File: src/rtl/window_gen_3x3.sv
// rtl/window_gen_3x3.sv - raster-to-3x3 window generator with two line buffers
//
// Takes one unsigned pixel per cycle in raster order and presents a
// registered 3x3 neighbourhood for the downstream sharpening MAC. Every tap
// is zero-extended to PIX_W+1 bits, so the MAC can treat it as signed.
// The stall input is the MAC's own stall, which keeps this stage and the MAC
// frozen together.
//
// Ports
//   clk        in   clock
//   reset      in   synchronous, active-high; wins over stall and in_valid
//   stall      in   freeze: nothing is accepted and no register changes
//   in_valid   in   in_pixel is valid this cycle
//   in_pixel   in   [PIX_W-1:0] unsigned pixel, raster order
//   win        out  [0:2][0:2][PIX_W:0] taps; row 0 = oldest line,
//                   col 2 = newest pixel; MSB (sign) is always 0
//   win_valid  out  win holds a complete in-image window
//   frame_done out  1-cycle pulse together with the last window of a frame
module window_gen_3x3 #(
  parameter int IMG_W = 64,
  parameter int IMG_H = 64,
  parameter int PIX_W = 8
) (
  input  logic                        clk,
  input  logic                        reset,
  input  logic                        stall,
  input  logic                        in_valid,
  input  logic [PIX_W-1:0]            in_pixel,
  output logic [0:2][0:2][PIX_W:0]    win,
  output logic                        win_valid,
  output logic                        frame_done
);

  localparam int CW = $clog2(IMG_W);
  localparam int RW = $clog2(IMG_H);

  localparam logic [CW-1:0] COL_LAST = CW'(IMG_W - 1);
  localparam logic [RW-1:0] ROW_LAST = RW'(IMG_H - 1);
  localparam logic [CW-1:0] COL_TWO  = CW'(2);
  localparam logic [RW-1:0] ROW_TWO  = RW'(2);

  logic [CW-1:0]               col_q, col_d;
  logic [RW-1:0]               row_q, row_d;
  logic [0:2][0:2][PIX_W:0]    win_q, win_d;
  logic                        win_valid_q, win_valid_d;
  logic                        frame_done_q, frame_done_d;

  // lb0 holds the previous line, lb1 the line before that, both indexed by
  // column. Never cleared: a location is always rewritten before any window
  // that depends on it can be flagged valid.
  logic [PIX_W-1:0]            lb0_q [IMG_W];
  logic [PIX_W-1:0]            lb1_q [IMG_W];

  logic                        accept;
  logic                        col_last;
  logic                        row_last;

  assign accept   = in_valid & ~stall;
  assign col_last = (col_q == COL_LAST);
  assign row_last = (row_q == ROW_LAST);

  always_comb begin
    col_d        = col_q;
    row_d        = row_q;
    win_d        = win_q;
    win_valid_d  = win_valid_q;
    frame_done_d = frame_done_q;

    if (!stall) begin
      if (in_valid) begin
        for (int i = 0; i < 3; i++) begin
          win_d[i][0] = win_q[i][1];
          win_d[i][1] = win_q[i][2];
        end
        // Line buffer reads see the value from before this cycle's write.
        win_d[0][2] = {1'b0, lb1_q[col_q]};
        win_d[1][2] = {1'b0, lb0_q[col_q]};
        win_d[2][2] = {1'b0, in_pixel};

        // Columns 0..1 of a new row still carry taps from the previous row;
        // requiring col>=2 keeps those windows unflagged.
        win_valid_d  = (row_q >= ROW_TWO) && (col_q >= COL_TWO);
        frame_done_d = row_last && col_last;

        if (col_last) begin
          col_d = '0;
          row_d = row_last ? '0 : row_q + RW'(1);
        end else begin
          col_d = col_q + CW'(1);
        end
      end else begin
        win_valid_d  = 1'b0;
        frame_done_d = 1'b0;
      end
    end
  end

  always_ff @(posedge clk) begin
    if (reset) begin
      col_q        <= '0;
      row_q        <= '0;
      win_q        <= '0;
      win_valid_q  <= 1'b0;
      frame_done_q <= 1'b0;
    end else begin
      col_q        <= col_d;
      row_q        <= row_d;
      win_q        <= win_d;
      win_valid_q  <= win_valid_d;
      frame_done_q <= frame_done_d;
    end
  end

  always_ff @(posedge clk) begin
    if (!reset && accept) begin
      lb1_q[col_q] <= lb0_q[col_q];
      lb0_q[col_q] <= in_pixel;
    end
  end

  assign win        = win_q;
  assign win_valid  = win_valid_q;
  assign frame_done = frame_done_q;

endmodule

File: config.mk
export PLATFORM = asap7
export DESIGN_NAME = window_gen_3x3
export DESIGN_NICKNAME = d
export VERILOG_FILES = /design/src/rtl/window_gen_3x3.sv
export SDC_FILE = /design/constraint.sdc
export NUM_CORES = 1
export LEC_CHECK = 0
export ABC_AREA = 1
export BUFFER_PORTS_ARGS = -buffer_cell BUFx2_ASAP7_75t_R
export CAP_MARGIN = 5
export CORE_MARGIN = 1
export CORE_UTILIZATION = 60
export CORNER = WC
export CTS_CLUSTER_DIAMETER = 30
export DETAILED_ROUTE_END_ITERATION = 10
export PLACE_DENSITY = 0.82
export SETUP_SLACK_MARGIN = 2.0
export SYNTH_ARGS = -nofsm -noshare
export SYNTH_HDL_FRONTEND = slang
export SYNTH_SLANG_ARGS = --single-unit
File: constraint.sdc
# times in ps, capacitances in fF
create_clock -name clk -period 550 [get_ports clk]
set_input_delay 82.5 -clock clk [delete_from_list [all_inputs] [get_ports clk]]
set_output_delay 82.5 -clock clk [all_outputs]
set_load 1 [all_outputs]
==> flow_metrics.tcl <==
set metrics [dict create \
    status "finished with violations" \
    violations "setup timing" \
    p_sw_uw 992 \
    grt_pass1_vias 46890 \
    dp_hpwl_um 11700 \
    crit_cells 12 \
    drt_iter0_drc 1003 \
    fin_skew_ps 19.6 \
    cts_root_buf "BUFx8" \
    grt.total_usage_pct 13.6 \
    design.core.area_um2 1330 \
    path_buf_inv 4 \
    cap_violations 0 \
    clkTransAtPathRegs_ps 25 \
    use_m4_pct 3.06 \
    cp-end-kind "flop" \
    io_pins 95 \
    worst_slew_pin_slew_ps 242 \
    placed_cell_area_um2 809 \
    power_density_nw_per_um2 4610 \
    final_area_um2 841 \
    p_int_mw 2.87 \
    hold_class "in2reg" \
    finalNonFillerCells 6729 \
    arrival_ps 755 \
    die_h_um 38.6 \
    fin_crit_sh_pct 112 \
    diodes 0 \
    grt-ovfl-total 0 \
    grtUsagem2_pct 33.8 \
    dp_cells 6588 \
    numCtsBuffers 60 \
    utilization_pct 63.2 \
    syn_inst 6315 \
    start_kind "flop" \
    ys.flop_type "DFFHQNx1" \
    fmax_ghz 1.63 \
    slew_headroom_pct 24.5 \
    path_common_cell "AOI21x1" \
    fill_cells 6447 \
    rsz0062_at_grt "yes" \
    async_flop_share_pct 0 \
    nets 6354 \
    yosys_warnings 1 \
    finalHoldViolations 0 \
    hold_depth 4 \
    swShare_pct 25.6 \
    leakagePower_nw 11200 \
    antenna_left 0 \
    start_util_pct 60.3 \
    hold_ws_ps 11.3 \
    syn_area_um2 802 \
    drt_pass1_iterations 5 \
    m3_usage_pct 27.5 \
    clk_latency_ps 164 \
    layout_min_cycle_time_ps 614 \
    power_frac_comb_pct 13.4 \
    cts_max_level 2 \
    busiest_layer "M2" \
    grt_max_degree 67 \
    finalSetupViolCount 574 \
    dieArea_um2 1490 \
    cts_sinks 1116 \
    row_count 135 \
    wire_per_inst_um 2.54 \
    peakVddDrop_mv 2.88 \
    cts_tree "built" \
    cpLargestDelayFamily "buffers and inverters" \
    critPathMaxFanout 22 \
    routed_wl_um 17100 \
    vias_per_cell 7.91 \
    grt_pass1_wl_um 26000 \
    place_ws_ps -32.1 \
    worstSetupPathType "reg2reg" \
    vias 53249 \
    required_ps 691 \
    seqPwrFrac_pct 50.9 \
    worst_slack_ps -63.8 \
    clockBufferDepth 3 \
    drc_errors 0 \
    slowest_stage "DFFHQNx3" \
    pwr-share-clk_pct 35.7 \
    synth_cell_types 38 \
    slew_viol_final 0 \
    die_w_um 38.6 \
    gp_congestion 0.620 \
    rr_worst_depth 12 \
    syn_avg_cell_area_um2 0.127 \
    io_buffers 85 \
    drive_gt1_share_pct 15.9 \
    slowest_delay_ps 124 \
    syn2layout_area_growth_pct 4.88 \
    seq_area_frac_synth_pct 40.6 \
    ys_ff_latch 1116 \
    cp_cell_sequence "BUFx12f -> BUFx3 -> AOI21x1 -> OAI21x1 -> NAND2x1 -> AOI21x1 -> OAI21x1 -> AOI21x1 -> NOR2x1 -> BUFx6f -> BUFx3 -> AOI21x1" \
]
[worst register-to-register path, stage delays in order, from the launching register on]
cell	delay (ps)
DFFHQNx3	124
BUFx12f	44
BUFx3	98
AOI21x1	39
OAI21x1	24
NAND2x1	31
AOI21x1	20
OAI21x1	33
AOI21x1	32
NOR2x1	34
BUFx6f	45
BUFx3	50
AOI21x1	23
[metrics by stage]
stage	total power, mW	setup TNS (ps)
final	3.88	-24002
after global routing	3.95	-26936
after CTS	3.85	-14576
after detailed placement	2.52	-9408
after global placement	2.52	-9098
after floorplan	2.48	0
[layout by cell type (no fill, tap or decap), types with 5 or more instances in the layout]
master    netlist  layout
NAND2x1       246     246
BUFx16f         0      55
INVx2           7       8
OR3x1           9       9
BUFx6f         22     156
BUFx5           4      29
OAI21x1       201     201
NOR2x2          3       9
OA21x2        193     193
INVx3           0      13
OAI22x1        21      21
BUFx4f         10      23
OR2x2          99      99
AND3x1        177     177
BUFx8           0       5
AOI21x1      1029    1029
INVx1         857     851
AOI22x1       207     207
BUFx2         332     215
DFFHQNx1     1116    1108
BUFx12f        46      20
AO22x1         14      14
TIELOx1         1       9
NOR2x1        937     931
BUFx10          0      16
BUFx3         119      73
AND2x2         71      71
AO21x1        556     556
[layout make-up]
type / count / area, um^2 / area share, %
tap: 338 / 9.86 / 1.17
timing repair inverter: 1 / 0.0875 / 0.0104
multi-input combinational: 3790 / 386 / 45.9
timing repair buffer: 498 / 54.8 / 6.52
clock inverter: 14 / 1.46 / 0.173
tie: 9 / 0.394 / 0.0468
clock buffer: 97 / 24.1 / 2.86
inverter: 866 / 38.5 / 4.58
sequential: 1116 / 326 / 38.7
[registers in the layout, indices dropped and copies added, names as in the netlist, named ones only]
register    count
lb1_q         512
win            72
row_q           6
lb0_q         512
win_valid       1
frame_done      1
col_q           6
[synthesized netlist by cell type, types with 2 or more instances]
cell type	instances	share of area, %
DFFHQNx1	1116	41
AOI21x1	1029	15
NOR2x1	937	10
INVx1	857	4.7
AO21x1	556	6.1
BUFx2	332	3.0
NAND2x1	246	2.7
AOI22x1	207	3.8
OAI21x1	201	2.9
OA21x2	193	2.5
AND3x1	177	1.9
BUFx3	119	1.3
OR2x2	99	1.1
AND2x2	71	0.77
BUFx12f	46	1.5
BUFx6f	22	0.40
OAI22x1	21	0.38
AO22x1	14	0.23
BUFx4f	10	0.15
BUFx4	9	0.11
OR3x1	9	0.098
INVx2	7	0.051
AND2x4	4	0.073
BUFx5	4	0.058
NAND2x2	4	0.073
NAND3x1	4	0.080
AND4x1	3	0.038
AOI211x1	3	0.065
NOR2x2	3	0.055
NOR3x1	3	0.060
OA22x2	2	0.036
[worst paths after layout]
| kind | startpoint | end | slack [ps] |
|---|---|---|---|
| max | flop | lb1_q[5][2] | -64 |
| min | reset | flop | 11 |
| max reg2reg | flop | lb1_q[5][2] | -64 |
| min reg2reg | row_q[4] | row_q[4] | 80 |
[kinds of logic after synthesis]
family	after synthesis	synth area share, %
compound gates	2228	30.9
flops	1116	40.6
other cells	1	0.00546
buf+inv	1408	11.3
simple gates	1562	17.2
[power by group through the flow]
| stage | Combinational, mW | Clock (mW) | Sequential (mW) |
|---|---|---|---|
| 2_1_floorplan | 0.444 | 0 | 2.03 |
| 3_3_place_gp | 0.480 | 0 | 2.04 |
| 3_5_place_dp | 0.483 | 0 | 2.04 |
| 4_1_cts | 0.498 | 1.38 | 1.97 |
| 5_1_grt | 0.541 | 1.44 | 1.97 |
| 6_report | 0.521 | 1.38 | 1.97 |
[routing by layer]
metal	vias to the layer above	share of wire (%)	routed length [um]
M4	209	14	2400
M3	3544	48	8230
M5	4	1.6	274
M2	29179	36	6190
M6	2	0.012	2
M1	20311	-	-
M7	-	0	0
[repair_timing]
action | CTS | global route
gates resized for setup | 32 | 56
cloned | 2 | 6
hold buffers | 11 | 0
setup buffers | 4 | 7
endpoints found under the setup margin | 570 | 645
hold endpoints to repair | 45 | 0
pin swaps | 3 | 7
Power figures use the tool's default switching activity.
